## src/rtl/dvbc_ts_sync.sv

```systemverilog
// dvbc_ts_sync: recovers the 188-byte TS packet grid from an unframed byte stream
// and forwards framed packets through a first-word fall-through output FIFO.
module dvbc_ts_sync #(
    parameter int PACKET_LEN   = 188,
    parameter int LOCK_COUNT   = 3,
    parameter int UNLOCK_COUNT = 3,
    parameter int FIFO_DEPTH   = 16
) (
    input  logic       clk_sys_i,
    input  logic       rst_sys_i,
    input  logic [7:0] byte_i,
    input  logic       byte_valid_i,
    output logic [7:0] tsp_data,
    output logic       tsp_sync,
    output logic       tsp_valid,
    input  logic       tsp_ack,
    output logic       lock_o,
    output logic [2:0] grp_idx_o,
    output logic       ovf_o
);
    localparam int PW = $clog2(PACKET_LEN);
    localparam int AW = $clog2(FIFO_DEPTH);

    typedef enum logic [1:0] {SEARCH, VERIFY, LOCK} state_t;

    state_t          state, state_n;
    logic [PW-1:0]   pos, pos_n, pos_inc;
    logic [2:0]      good, good_n, miss, miss_n, grp, grp_n;
    logic            is_sync, at_sof, push_req, push, pop, drop, full;
    logic [8:0]      push_word;
    logic [8:0]      mem [FIFO_DEPTH];
    logic [AW-1:0]   wr_ptr, rd_ptr;
    logic [AW:0]     count;

    assign is_sync   = byte_i == 8'h47 || byte_i == 8'hB8;
    assign at_sof    = pos == '0;
    assign pos_inc   = pos == PW'(PACKET_LEN - 1) ? '0 : pos + 1'b1;
    // every sync slot, including flywheeled ones, is regenerated as 0x47
    assign push_word = at_sof ? 9'h147 : {1'b0, byte_i};
    assign full      = count == (AW+1)'(FIFO_DEPTH);
    assign tsp_valid = count != '0;
    assign pop       = tsp_valid && tsp_ack;
    assign push      = push_req && (!full || pop);
    assign drop      = push_req && full && !pop;
    assign tsp_data  = tsp_valid ? mem[rd_ptr][7:0] : 8'h00;
    assign tsp_sync  = tsp_valid && mem[rd_ptr][8];
    assign lock_o    = state == LOCK;
    assign grp_idx_o = grp;

    always_comb begin
        state_n  = state;
        pos_n    = pos;
        good_n   = good;
        miss_n   = miss;
        grp_n    = grp;
        push_req = 1'b0;
        if (byte_valid_i) begin
            case (state)
                SEARCH: if (is_sync) begin
                    state_n = VERIFY;
                    pos_n   = PW'(1);
                    good_n  = 3'd1;
                end
                VERIFY: begin
                    pos_n = pos_inc;
                    if (at_sof) begin
                        if (!is_sync) state_n = SEARCH;
                        else if (good + 3'd1 == 3'(LOCK_COUNT)) begin
                            state_n  = LOCK;
                            miss_n   = 3'd0;
                            push_req = 1'b1;
                            grp_n    = byte_i == 8'hB8 ? 3'd0 : grp;
                        end else good_n = good + 3'd1;
                    end
                end
                LOCK: begin
                    pos_n    = pos_inc;
                    push_req = 1'b1;
                    if (at_sof) begin
                        grp_n  = byte_i == 8'hB8 ? 3'd0 : grp + 3'd1;
                        miss_n = is_sync ? 3'd0 : miss + 3'd1;
                        if (!is_sync && miss + 3'd1 == 3'(UNLOCK_COUNT)) begin
                            state_n  = SEARCH;
                            push_req = 1'b0;
                            grp_n    = grp;
                        end
                    end
                end
                default: state_n = SEARCH;
            endcase
            if (push_req && full && !pop) state_n = SEARCH;
        end
    end

    always_ff @(posedge clk_sys_i) begin
        if (rst_sys_i) begin
            state  <= SEARCH;
            pos    <= '0;
            good   <= '0;
            miss   <= '0;
            grp    <= '0;
            ovf_o  <= 1'b0;
            wr_ptr <= '0;
            rd_ptr <= '0;
            count  <= '0;
        end else begin
            state  <= state_n;
            pos    <= pos_n;
            good   <= good_n;
            miss   <= miss_n;
            grp    <= grp_n;
            ovf_o  <= ovf_o | drop;
            wr_ptr <= push ? wr_ptr + 1'b1 : wr_ptr;
            rd_ptr <= pop ? rd_ptr + 1'b1 : rd_ptr;
            count  <= count + {{AW{1'b0}}, push} - {{AW{1'b0}}, pop};
        end
    end

    always_ff @(posedge clk_sys_i) begin
        if (push) mem[wr_ptr] <= push_word;
    end
endmodule
```

## config.mk

```make
export PLATFORM = asap7
export DESIGN_NAME = dvbc_ts_sync
export DESIGN_NICKNAME = d
export VERILOG_FILES = /design/src/rtl/dvbc_ts_sync.sv
export SDC_FILE = /design/constraint.sdc
export NUM_CORES = 1
export LEC_CHECK = 0
export ABC_AREA = 0
export BUFFER_PORTS_ARGS = -buffer_cell BUFx4_ASAP7_75t_R
export CAP_MARGIN = 20
export CORE_MARGIN = 0.75
export CORE_UTILIZATION = 50
export CORNER = TC
export DETAILED_ROUTE_END_ITERATION = 7
export PLACE_DENSITY = 0.65
export SLEW_MARGIN = 20
export SYNTH_ARGS = -nofsm -noshare
export SYNTH_HDL_FRONTEND = slang
export SYNTH_SLANG_ARGS = --single-unit
```

## constraint.sdc

```tcl
# times in ps, capacitances in fF
create_clock -name clk_sys_i -period 645 [get_ports clk_sys_i]
set_clock_uncertainty 10 [all_clocks]
set_input_delay 96.75 -clock clk_sys_i [delete_from_list [all_inputs] [get_ports clk_sys_i]]
set_output_delay 96.75 -clock clk_sys_i [all_outputs]
set_load 0.5 [all_outputs]
```

---- Yosys cells after proc, flatten, opt, wreduce, memory -nomap -nowiden ----
Memory sizes are Yosys's and may differ from the RTL's. A register that Yosys moved wholly into a read port is not among the register bits.
Cells that the tools add are included.
word-level totals
  flip-flop bits (word level) ............. 33
  bits in writable memories ............... 144
  input bits .............................. 12
  output and inout port bits .............. 15
  word-level logic and storage cells ...... 109
  memories ................................ 1
memory list
  name  words  bits a word  rd ports  clocked after memory_dff  wr ports  line  text
  mem   16     9            1         1                         1         31    logic [8:0] mem [FIFO_DEPTH];
cells by class
  add/subtract/negate cells ............... 8
  equal/unequal tests ..................... 21
  muxes and demuxes ....................... 44
  bitwise logic cells ..................... 1
  reductions and logical operators ........ 25
operators with widths
  cell                                                                     count
  3-bit two-way mux                                                        16
  8-bit two-way mux                                                        3
  3-bit case mux with 2 select lines                                       3
  6-bit AND reduction                                                      3
  8-bit equality test, second input constant                               2
  8-bit case mux with 2 select lines                                       1
  2-bit two-way mux                                                        7
  2-bit inequality test, second input constant                             7
  3-bit by 1-bit adder with 3-bit output, second input constant            3
  1-bit two-way mux                                                        9
  9-bit two-way mux                                                        1
  4-bit by 1-bit adder with 4-bit output, second input constant            2
  8-bit by 1-bit adder with 8-bit output, second input constant            1
  8-bit by 7-bit equality test with 1-bit output, second input constant    1
  1-bit logical AND                                                        8
  8-bit logical NOT                                                        1
  4-bit two-way mux                                                        2
  8-bit AND reduction                                                      1
  3-bit by 2-bit equality test with 1-bit output, second input constant    2
  3-bit by 1-bit inequality test with 1-bit output, second input constant  2
  3-bit inequality test, second input constant                             2
  2-bit case mux with 3 select lines                                       1
  2-bit nonzero test                                                       3
  5-bit by 1-bit adder with 5-bit output                                   1
  14 further kinds                                                         17

---- Logic depth before layout (Yosys ltp) ----
Gate-level depths: netlist of the first run.
  depth in word-level cells ............... 12
  gate-level depth with buffers ........... 12
  mapped depth without buffers ............ 12

---- Worst setup path before layout of the first run ----
Ideal clock, no wire load.
  kind .................................... input to register
  start point ............................. input port byte_i[3]
  end point ............................... register count[4]
  setup time .............................. 17.3 ps
  arrival ................................. 452.5 ps
  required time ........................... 617.7 ps
  slack ................................... 165.2 ps
  stages .................................. 12
  path buffers ............................ 1
  path through ............................ BUFx2 > NAND2x1 > OA33x2 > AOI21x1 > OAI21x1 > OR2x2 > FAx1 > INVx1 > OR4x1 > OA21x2 > XOR2x2 > AND2x2
on the way
  cells in the longest elaborated chain, start to end .. 12
  elaborated cells between the ends (all ways) .. 15
  those cells by class .................... add/sub (2); eq/ne (2); mux (7); reduce/logical (4)
ends and longest elaborated chain
  item                                                                                   line  text
  from (decl)                                                                            11    input logic [7:0] byte_i,
  8-bit by 7-bit equality test with 1-bit output or 8-bit equality test (tied branches)  35    assign is_sync = byte_i == 8'h47 || byte_i == 8'hB8;
  1-bit logical OR *                                                                     35
  1-bit logical NOT                                                                      82    if (!is_sync && miss + 3'd1 == 3'(UNLOCK_COUNT)) begin
  1-bit logical AND                                                                      82
  1-bit two-way mux                                                                      82
  1-bit two-way mux                                                                      79    if (at_sof) begin
  1-bit case mux with 2 select lines *                                                   58    case (state)
  1-bit two-way mux * (2 in series)                                                      57    if (byte_valid_i) begin
  1-bit logical AND *                                                                    43    assign push = push_req && (!full || pop);
  5-bit by 1-bit adder with 5-bit output *                                               115   count <= count + {{AW{1'b0}}, push} - {{AW{1'b0}}, pop};
  5-bit by 1-bit subtractor with 5-bit output *                                          115
  to (signal assigned)                                                                   115
  to (decl)                                                                              33    logic [AW:0] count;
Mark *: on every way between the ends. The rest lies on a longest branch, timed or not. The select of a mux whose other input is x is not followed.
A chain may end at the register's enable or synchronous reset.

==> Flow_metrics.wiki, run 1 <==
{| class="wikitable"
! Metric !! Value
|-
| Sequential fraction of the synthesis area || 0.3912
|-
| Arrival time at the worst endpoint || ~460 ps
|-
| Cells after Synth || 1062
|-
| Required time reported for the critical path endpoint || around 540 ps
|-
| Sequential cell fraction of total power || 0.414
|-
| Count of cells along the worst hold path || 2
|-
| Maximum operating frequency || around 1800 MHz
|-
| Worst flop-to-flop path endpoint || count[4]$_SDFF_PP0_
|-
| Cell variety after synth || 35
|-
| Starting DRC count in detailed routing || 264
|-
| Number of setup violations in the final report || 0
|-
| Hold slack final || between 20 and 25 ps
|-
| # IOs || 27
|-
| Most used flip-flop cell after synthesis || DFFHQNx1_ASAP7_75t_R
|-
| Antenna diode count || 0
|-
| Row count || 60
|-
| Clock root buffer || BUFx4_ASAP7_75t_R
|-
| Startpoint class of the critical path || flop
|-
| Floorplan die height || approximately 18 um
|-
| Number of warnings printed during yosys synthesis || 1
|-
| Bufs on Longest Clock Path || 2
|-
| Transition time of the tightest slew-check pin || between 200 and 250 ps
|-
| CTS hold repair buffers || 0
|-
| Number of global-route vias before repair || 8085
|-
| Post-detailed-routing wire length || approximately 2.8 mm
|-
| Switching part of the total power || 0.2775
|-
| Hold Startpoint || rst_sys_i
|-
| Flop2flop setup slack || 134 ps
|-
| Max cap viols || 0
|-
| Deepest level of the CTS H-tree || 4
|-
| Insertion delay of the later-clocked pin in the worst-skew pair || 87 ps
|-
| Net switching power || 0.2421 mW
|-
| Total congestion overflow || 0
|-
| Area grow syn2layout || 5.133%
|-
| Critical R2R Launch || pos[0]$_SDFFE_PP0P_
|-
| Number of buffers added on ports || 26
|-
| Detailed-route vias per instance || around 8
|-
| Total routing resource utilization after global routing || 0.1076
|-
| Global-route wire length before repair || 4.388 mm
|-
| Cell area reported after detailed placement || 136.0 sq um
|-
| Full die area || around 320 sq um
|-
| Die X-Extent || roughly 18 um
|-
| Net count after synthesis || ~1100
|-
| DP HPWL || ~1.9 mm
|-
| Max-slew headroom at the worst pin || 0.2576
|-
| Number of buffers added for setup after CTS || 0
|-
| Slew Limit Fails || 0
|-
| Kind of critical path || reg2out
|-
| Clock share of power || 0.310
|-
| Peak VDD IR || 0.003217 V
|-
| TritonCTS Buffers || 17
|-
| GPL Wtd Cong || roughly 0.56
|-
| Total power density per cell area || a little over 6000 nW/um^2
|-
| Hold WC Path Type || in2reg
|-
| Final-layout setup total negative slack || 0 ps
|-
| M2 Wirelength || around 1.2 mm
|-
| Synthesized flop and latch total || between 150 and 200
|-
| Mean instance size in the synthesized netlist || 0.1270 sq um
|-
| Terminating pin of the worst hold path || miss[2]$_SDFFE_PP0P_
|-
| Total clock sinks || between 150 and 200
|-
| Initial core utilization || 0.5073
|-
| Cells resized by post-CTS repair || 0
|-
| Worst reg2reg path depth || 11
|-
| Endpoint type of the worst setup path || output pin
|-
| Clock tree from TritonCTS || built
|-
| Routed WL per cell || 2.411 um
|-
| Clock-pin slew of the registers on the worst-case setup and hold paths || about 21 ps
|-
| Number of remaining DRC errors || 0
|-
| First-pass detailed-route iteration total || 4
|-
| Remaining antenna violation count || 0
|-
| Netlist area before placement || 134.9 sq um
|-
| WL M4 || between 200 and 250 um
|-
| Leading cell types in the layout, fill and taps excluded || DFFHQNx1_ASAP7_75t_R (180), AND3x1_ASAP7_75t_R (148), AOI21x1_ASAP7_75t_R (112)
|-
| Outcome || completed
|-
| Internal power consumption || between 0.6 and 0.7 mW
|-
| Net count reported at finish || ~1100
|-
| Proportion of power drawn by combinational gates || 0.276
|-
| Post-route fraction of the period consumed by the critical path || 0.8762
|-
| Leakage Power || between 100 and 150 nW
|-
| Unrepaired setup endpoints after global routing || false
|-
| Critical path fanouts, max || 54
|-
| Area of all placed cells without fillers || ~140 sq um
|-
| Core area || around 270 sq um
|-
| Maximum number of pins on one net before global-route repair || 55
|-
| Async SR Flop Fraction || 0
|-
| Total length of routed M3 wires || around 1.4 mm
|-
| Final-report hold violation count || 0
|-
| Leading cell type in the layout, fill and taps excluded || DFFHQNx1_ASAP7_75t_R
|-
| Ratio of cells with drive above 1 in the final layout || 0.2464
|-
| Via count || 9172
|-
| Post-route minimum period || 565.1 ps
|}
synthesized netlist by cell type, types with 16 or more instances:
cell type / count / area [sq um]
DFFHQNx1_ASAP7_75t_R: 181 / 52.78
AND3x1_ASAP7_75t_R: 148 / 12.95
AOI21x1_ASAP7_75t_R: 112 / 13.06
INVx1_ASAP7_75t_R: 103 / 4.505
NAND2x1_ASAP7_75t_R: 99 / 8.661
OA211x2_ASAP7_75t_R: 82 / 9.564
BUFx2_ASAP7_75t_R: 69 / 5.030
OR3x1_ASAP7_75t_R: 48 / 4.199
AND4x1_ASAP7_75t_R: 40 / 4.082
AO21x2_ASAP7_75t_R: 32 / 3.266
AND2x2_ASAP7_75t_R: 21 / 1.837
NOR2x1_ASAP7_75t_R: 18 / 1.575
NAND2x2_ASAP7_75t_R: 16 / 2.333
OA21x2_ASAP7_75t_R: 16 / 1.633
through the flow:
step           std cells    util  total power, mW  setup WS [ps]
6_report            1175  0.5334           0.8727          79.87
5_1_grt             1175  0.5334           0.8952          67.12
4_1_cts             1173  0.5323           0.8743          83.42
3_5_place_dp        1141  0.5116           0.6128          109.5
3_3_place_gp        1141  0.5116           0.6119          114.5
2_1_floorplan       1062       -           0.5578          165.2
worst max path at each step:
stage	startpoint	end	slack, ps	depth (start not counted)
3_5_place_dp	byte_i[7]	count[4]$_SDFF_PP0_	109	12
3_3_place_gp	byte_i[7]	count[4]$_SDFF_PP0_	115	12
5_1_grt	flop	tsp_data[6]	67	7
4_1_cts	flop	tsp_data[5]	83	7
2_1_floorplan	byte_i[3]	count[4]$_SDFF_PP0_	165	12
6_report	flop	tsp_data[5]	80	7
cells by family (layout without fill, tap and decap cells):
| group | Yosys count | in the layout | synth area share |
|---|---|---|---|
| xor gates and xnor gates | 9 | 9 | 0.01070 |
| and+or+nand+nor | 416 | 416 | 0.2863 |
| buffers and inverters | 182 | 175 | 0.07953 |
| adders and majority gates | 1 | 1 | 0.001513 |
| AOI/OAI and AO/OA | 273 | 273 | 0.2308 |
| DFF | 181 | 181 | 0.3912 |
area by class of cell:
cell class                 instances  area, sq um
tap                              120        3.499
timing repair buffer              40        4.112
multi-input combinational        699        71.41
inverter                         103        4.505
fill                            1380        124.1
sequential                       181        52.81
clock inverter                    11        1.502
clock buffer                      21        4.010
power by group through the flow:
stage	clock network (mW)	logic, mW	registers (mW)
2_1_floorplan	0	0.192	0.366
3_3_place_gp	0	0.238	0.374
3_5_place_dp	0	0.239	0.374
4_1_cts	0.273	0.240	0.362
5_1_grt	0.283	0.251	0.362
6_report	0.270	0.241	0.362
worst max-delay path: stages, from the launching register on:
cell	delay, ps
DFFHQNx3_ASAP7_75t_R	131
BUFx3_ASAP7_75t_R	67
NAND2x1_ASAP7_75t_R	15
OA211x2_ASAP7_75t_R	38
OR3x1_ASAP7_75t_R	30
AND3x1_ASAP7_75t_R	18
OA21x2_ASAP7_75t_R	26
BUFx4_ASAP7_75t_R	26
registers in the layout, indices dropped and copies added, names as in the netlist, named ones only:
signal     cells
miss           3
ovf_o          1
state          2
count          5
mem          144
wr_ptr         4
pos            8
rd_ptr         4
grp_idx_o      3
good           3
per-layer routing:
| layer | GRT usage | vias to the layer above | share of wire |
|---|---|---|---|
| M1 | - | 3668 | - |
| M2 | 0.2664 | 5077 | 0.42 |
| M3 | 0.2169 | 398 | 0.50 |
| M4 | 0.01990 | 29 | 0.074 |
| M5 | 0.01999 | 0 | 0.011 |
| M6 | 0 | 0 | 0 |
| M7 | 0 | - | 0 |
No activity file was read; power rests on OpenSTA's default activity.
==> inputs of run 2 (changes only) <==
RECOVER_POWER = 100   (was not set)
==> run 2 against run 1 <==
Clock-buffer cell count unchanged. Combinational power hardly changed. Utilization is 0.37 points lower. Sequential share of layout area grew 0.25 points. Routed wire length grew 0.18%. Via count grew 0.99%. Maximum frequency decreased by 4.5%. Largest power group unchanged.
==> Flow_metrics.wiki, run 2 (synthesis gave the netlist of run 1 again) <==
{| class="wikitable"
! Metric !! Value
|-
| Register name with the most flops || mem
|-
| Number of buffers added for setup after CTS || 0 (unchanged)
|-
| # IOs || 27 (unchanged)
|-
| GPL Wtd Cong || 0.5603 (unchanged)
|-
| CTS hold repair buffers || 0 (unchanged)
|-
| Deepest level of the CTS H-tree || 4 (unchanged)
|-
| Routed WL per cell || 2.415 um (+0.18%)
|-
| First-pass detailed-route iteration total || 4 (unchanged)
|-
| Unrepaired setup endpoints after global routing || false
|-
| Core area || 265.9 sq um (unchanged)
|-
| Die X-Extent || 17.93 um (unchanged)
|-
| Leakage Power || 136.1 nW (-0.89%)
|-
| Hold WC Path Type || in2reg
|-
| Net count reported at finish || 1055 (unchanged)
|-
| Number of remaining DRC errors || 0 (unchanged)
|-
| Full die area || 321.4 sq um (unchanged)
|-
| Post-route fraction of the period consumed by the critical path || 0.9178 (+0.04166)
|-
| Arrival time at the worst endpoint || 485 ps (+27 ps)
|-
| Maximum number of pins on one net before global-route repair || 55 (unchanged)
|-
| Number of global-route vias before repair || 8085 (unchanged)
|-
| Max-slew headroom at the worst pin || 0.1853 (-0.07232)
|-
| Kind of critical path || reg2out
|-
| Number of setup violations in the final report || 0 (unchanged)
|-
| Maximum operating frequency || 1689 MHz (-4.5%)
|-
| Clock tree from TritonCTS || built
|-
| Critical path fanouts, max || 54 (unchanged)
|-
| Post-detailed-routing wire length || 2.838 mm (+0.18%)
|-
| Final-layout setup total negative slack || 0 ps (unchanged)
|-
| Slew Limit Fails || 0 (unchanged)
|-
| Final-report hold violation count || 0 (unchanged)
|-
| Endpoint type of the worst setup path || output pin
|-
| Flip-flop count of the largest register after layout || 144 (unchanged)
|-
| Ratio of cells with drive above 1 in the final layout || 0.2303 (-0.01611)
|-
| Max cap viols || 0 (unchanged)
|-
| Number of buffers added on ports || 26 (unchanged)
|-
| Antenna diode count || 0 (unchanged)
|-
| Floorplan die height || 17.93 um (unchanged)
|-
| Insertion delay of the later-clocked pin in the worst-skew pair || 87 ps (about the same)
|-
| M2 Wirelength || 1.203 mm (+1.6%)
|-
| Via count || 9263 (+0.99%)
|-
| Area grow syn2layout || 4.398%
|-
| Total congestion overflow || 0 (unchanged)
|-
| Startpoint class of the critical path || flop
|-
| Outcome || completed
|-
| Global-route wire length before repair || 4.388 mm (unchanged)
|-
| Bufs on Longest Clock Path || 2 (unchanged)
|-
| Clock root buffer || BUFx4_ASAP7_75t_R
|-
| Leading cell type in the layout, fill and taps excluded || DFFHQNx1_ASAP7_75t_R
|-
| Leading cell types in the layout, fill and taps excluded || DFFHQNx1_ASAP7_75t_R (180), AND3x1_ASAP7_75t_R (148), NAND2x1_ASAP7_75t_R (115)
|-
| DP HPWL || 1.858 mm (unchanged)
|-
| Biggest registers after layout || mem x144, pos x8, count x5
|-
| Total routing resource utilization after global routing || 0.1076 (unchanged)
|-
| Total length of routed M3 wires || 1.400 mm (-0.43%)
|-
| Remaining antenna violation count || 0 (unchanged)
|-
| Post-route minimum period || 592.0 ps (+26.87 ps)
|-
| TritonCTS Buffers || 17 (unchanged)
|-
| Post-place setup slack || 109.5 ps (unchanged)
|-
| Initial core utilization || 0.5073 (unchanged)
|-
| WL M4 || 200 um (-4.8%)
|-
| Total power density per cell area || 6198 nW/um^2 (+0.74%)
|-
| Transition time of the tightest slew-check pin || 260.7 ps (+23.14 ps)
|-
| Required time reported for the critical path endpoint || 538 ps (about the same)
|-
| Row count || 60 (unchanged)
|-
| Peak VDD IR || 0.003218 V (about the same)
|-
| Crit path setup slack, layout || 53.00 ps (-26.87 ps)
|-
| Detailed-route vias per instance || 7.883 (+0.99%)
|-
| Cells resized by post-CTS repair || 0 (unchanged)
|-
| Total clock sinks || 181 (unchanged)
|-
| Clock-pin slew of the registers on the worst-case setup and hold paths || 21 ps (about the same)
|-
| Starting DRC count in detailed routing || 216 (-18%)
|}
## run 2: cell types whose count changed in the layout (fill, tap and decap cells not counted)
cell                  change
DFFHQNx3_ASAP7_75t_R      -1
DFFHQNx2_ASAP7_75t_R      +1
NAND2x2_ASAP7_75t_R      -16
BUFx2_ASAP7_75t_R         +1
NAND2x1_ASAP7_75t_R      +16
AND4x1_ASAP7_75t_R        +1
AND4x2_ASAP7_75t_R        -1
BUFx4_ASAP7_75t_R         -1
## run 2: final timing paths
kind / start / end / slack, ps / cells after the start
worst max-delay path: flop / tsp_data[5] / 53 / 7
worst min-delay path: rst_sys_i / miss[2]$_SDFFE_PP0P_ / 23 / 2
worst min register to register: mem[3][1]$_DFFE_PP_ / mem[3][1]$_DFFE_PP_ / 42 / 1
worst max register to register: pos[0]$_SDFFE_PP0P_ / count[4]$_SDFF_PP0_ / 127 / 11
## run 2: final cells by class
| type | instances | area (sq um) |
|---|---|---|
| clock buffers | 21 | 4.010 |
| well taps | 120 | 3.499 |
| fillers | 1392 | 125.1 |
| repair buffers | 40 | 4.082 |
| multi-input cells | 699 | 70.47 |
| inverters | 103 | 4.505 |
| flip-flops and latches | 181 | 52.79 |
| clock inverters | 11 | 1.502 |
## run 2: where the power goes
group / switching [mW] / leakage, nW / internal (mW)
clock: 0.134 / 7.23 / 0.137
sequential: 0.0151 / 39.0 / 0.346
combinational: 0.0937 / 89.8 / 0.147
total: 0.242 / 136 / 0.630
## run 2: metrics by stage
stage          power [mW]  utilization  hold WS, ps  area (sq um)  instances
2_1_floorplan      0.5578            -        41.52         134.9       1062
3_3_place_gp       0.6119       0.5116        42.73         136.0       1141
3_5_place_dp       0.6128       0.5116        43.16         136.0       1141
4_1_cts            0.8743       0.5323        22.11         141.6       1173
5_1_grt            0.8954       0.5297        18.93         140.9       1175
6_report           0.8730       0.5297        23.32         140.9       1175
## run 2: critical path, stage by stage, from the launching register on
cell	delay (ps)
DFFHQNx2_ASAP7_75t_R	154
BUFx3_ASAP7_75t_R	73
NAND2x1_ASAP7_75t_R	16
OA211x2_ASAP7_75t_R	38
OR3x1_ASAP7_75t_R	29
AND3x1_ASAP7_75t_R	18
OA21x2_ASAP7_75t_R	26
BUFx4_ASAP7_75t_R	26
## run 2: layer usage
layer / up-vias / track usage / share of wire
M7: - / 0 / 0
M6: 0 / 0 / 0
M5: 0 / 0.01999 / 0.012
M4: 31 / 0.01990 / 0.070
M3: 396 / 0.2169 / 0.49
M2: 5168 / 0.2664 / 0.42
M1: 3668 / - / -
==> inputs of run 3 (changes only) <==
clock period = 630 ps   (was 645 ps; I/O delays follow)
==> run 3 against run 2 <==
Non-clock buffer count shrank 2. Total power grew 8.4%. Clock power is 24% higher. Register-to-register slack got worse by 13 ps. Hold slack got worse by 2.9 ps. First-iteration DRC count increased by 29%. Sequential share of layout area decreased by 0.29 points. Critical path depth is 1 lower. Final cell count is 0.17% lower.
==> Flow_metrics.wiki, run 3 (synthesis gave the netlist of run 1 again) <==
{| class="wikitable"
! Metric !! Value
|-
| Final-layout setup total negative slack || 0 ps (unchanged)
|-
| Ratio of cells with drive above 1 in the final layout || 0.2289 (-0.001462)
|-
| Maximum operating frequency || between 1500 and 2000 MHz
|-
| Number of setup violations in the final report || 0 (unchanged)
|-
| Initial core utilization || 0.5073 (unchanged)
|-
| Endpoint type of the worst setup path || output pin
|-
| DP HPWL || 1.874 mm (+0.84%)
|-
| Detailed-route vias per instance || 8.052 (+2.1%)
|-
| CTS hold repair buffers || 0 (unchanged)
|-
| Maximum number of pins on one net before global-route repair || 68 (+24%)
|-
| Deepest level of the CTS H-tree || 4 (unchanged)
|-
| TritonCTS Buffers || 17 (unchanged)
|-
| Clock tree from TritonCTS || built
|-
| Starting DRC count in detailed routing || 279 (+29%)
|-
| Cell area reported after detailed placement || 135.9 sq um (about the same)
|-
| Area grow syn2layout || 5.242%
|-
| Total congestion overflow || 0 (unchanged)
|-
| Total power density per cell area || 6664 nW/um^2 (+7.5%)
|-
| Core area || 265.9 sq um (unchanged)
|-
| Leading cell types in the layout, fill and taps excluded || DFFHQNx1_ASAP7_75t_R (180), AND3x1_ASAP7_75t_R (148), NAND2x1_ASAP7_75t_R (115)
|-
| Layout Utilization || 0.5339 (+0.004276)
|-
| Total routing resource utilization after global routing || 0.1096 (+0.001954)
|-
| Number of global-route vias before repair || 8157 (+0.89%)
|-
| Insertion delay of the later-clocked pin in the worst-skew pair || 88 ps (about the same)
|-
| Max-slew headroom at the worst pin || 0.3024 (+0.1171)
|-
| Final-report hold violation count || 0 (unchanged)
|-
| Hold WC Path Type || in2reg
|-
| Row count || 60 (unchanged)
|-
| Bufs on Longest Clock Path || 2 (unchanged)
|-
| Transition time of the tightest slew-check pin || 223.2 ps (-37.48 ps)
|-
| Number of buffers added on ports || 26 (unchanged)
|-
| # IOs || 27 (unchanged)
|-
| Startpoint class of the critical path || flop
|-
| Arrival time at the worst endpoint || 461 ps (-24 ps)
|-
| Clock root buffer || BUFx4_ASAP7_75t_R
|-
| Final instance count without filler cells || 1173 (-0.17%)
|-
| Post-detailed-routing wire length || 2.886 mm (+1.7%)
|-
| Tot Pwr || 0.9462 mW (+8.4%)
|-
| Antenna diode count || 0 (unchanged)
|-
| Leading cell type in the layout, fill and taps excluded || DFFHQNx1_ASAP7_75t_R
|-
| Flop2flop setup slack || 115 ps (-13 ps)
|-
| Outcome || completed
|-
| Die X-Extent || 17.93 um (unchanged)
|-
| Unrepaired setup endpoints after global routing || false
|-
| Leakage Power || 138.0 nW (+1.5%)
|-
| Hold slack final || 20.44 ps (-2.879 ps)
|-
| Required time reported for the critical path endpoint || 526 ps (-13 ps)
|-
| Remaining antenna violation count || 0 (unchanged)
|-
| Global-route wire length before repair || 4.426 mm (+0.87%)
|-
| Number of buffers added for setup after CTS || 0 (unchanged)
|-
| Flip-flop count of the largest register after layout || 144 (unchanged)
|-
| GPL Wtd Cong || 0.5584 (-0.34%)
|-
| Via count || 9445 (+2.0%)
|-
| Post-route minimum period || 565.9 ps
|-
| Placed cells || 1139 (-0.18%)
|-
| Floorplan die height || 17.93 um (unchanged)
|-
| Slew Limit Fails || 0 (unchanged)
|-
| Register name with the most flops || mem
|-
| Peak VDD IR || 0.003646 V (+13%)
|-
| Total clock sinks || 181 (unchanged)
|-
| Cells resized by post-CTS repair || 0 (unchanged)
|-
| Biggest registers after layout || mem x144, pos x8, count x5
|-
| Critical path fanouts, max || 63 (+17%)
|-
| Number of remaining DRC errors || 0 (unchanged)
|-
| Post-route fraction of the period consumed by the critical path || 0.8983
|-
| Net count reported at finish || 1053 (-0.19%)
|-
| Routed WL per cell || 2.460 um (+1.9%)
|-
| Clock-pin slew of the registers on the worst-case setup and hold paths || 22 ps (about the same)
|-
| Kind of critical path || reg2out
|-
| First-pass detailed-route iteration total || 4 (unchanged)
|-
| Post-place setup slack || 98.40 ps (-11.08 ps)
|-
| Full die area || 321.4 sq um (unchanged)
|-
| Area of all placed cells without fillers || 142.0 sq um (+0.81%)
|-
| Max cap viols || 0 (unchanged)
|-
| Crit path setup slack, layout || 64.07 ps (+11.07 ps)
|}
-- run 3: changes by cell type in the layout (fill, tap and decap cells not counted) --
cell,change
INVx3_ASAP7_75t_R,-3
BUFx24_ASAP7_75t_R,+4
DFFHQNx2_ASAP7_75t_R,-1
BUFx3_ASAP7_75t_R,-1
BUFx2_ASAP7_75t_R,+1
INVx5_ASAP7_75t_R,-1
BUFx6f_ASAP7_75t_R,-2
DFFHQNx3_ASAP7_75t_R,+1
-- run 3: critical path, cell delays in order (launching register included) --
cell and delay [ps]:
DFFHQNx3_ASAP7_75t_R 97, BUFx3_ASAP7_75t_R 79, OA211x2_ASAP7_75t_R 68, OR3x1_ASAP7_75t_R 32, AND3x1_ASAP7_75t_R 19, OA21x2_ASAP7_75t_R 24
BUFx4_ASAP7_75t_R 25
-- run 3: final cells by class --
class                           instances  area [sq um]
Clock inverter                          7         1.181
Clock buffer                           25         5.628
Timing Repair Buffer                   38         3.907
Sequential cell                       181         52.81
Inverter                              103         4.505
Fill cell                            1424         123.9
Tap cell                              120         3.499
Multi-Input combinational cell        699         70.47
-- run 3: worst paths after layout --
check	from	endpoint	depth (start not counted)
setup / recovery	flop	tsp_data[2]	6
hold / removal	rst_sys_i	miss[1]$_SDFFE_PP0P_	2
setup reg to reg	pos[0]$_SDFFE_PP0P_	count[4]$_SDFF_PP0_	11
hold reg to reg	mem[3][0]$_DFFE_PP_	mem[3][0]$_DFFE_PP_	1
-- run 3: routing by layer --
| layer | global-route usage | up-vias | routed length (um) | part of all wire |
|---|---|---|---|---|
| M2 | 0.2720 | 5262 | 1176 | 0.41 |
| M7 | 0 | - | 0 | 0 |
| M6 | 0 | 0 | 0 | 0 |
| M5 | 0.01986 | 0 | 36 | 0.012 |
| M4 | 0.02137 | 39 | 242 | 0.084 |
| M3 | 0.2195 | 480 | 1431 | 0.50 |
| M1 | - | 3664 | - | - |
-- run 3: report_power, final --
part / switching (mW) / leakage (nW) / internal, mW
combinational: 0.0986 / 89.5 / 0.149
sequential: 0.0103 / 39.1 / 0.355
clock: 0.139 / 9.50 / 0.195
total: 0.248 / 138 / 0.699
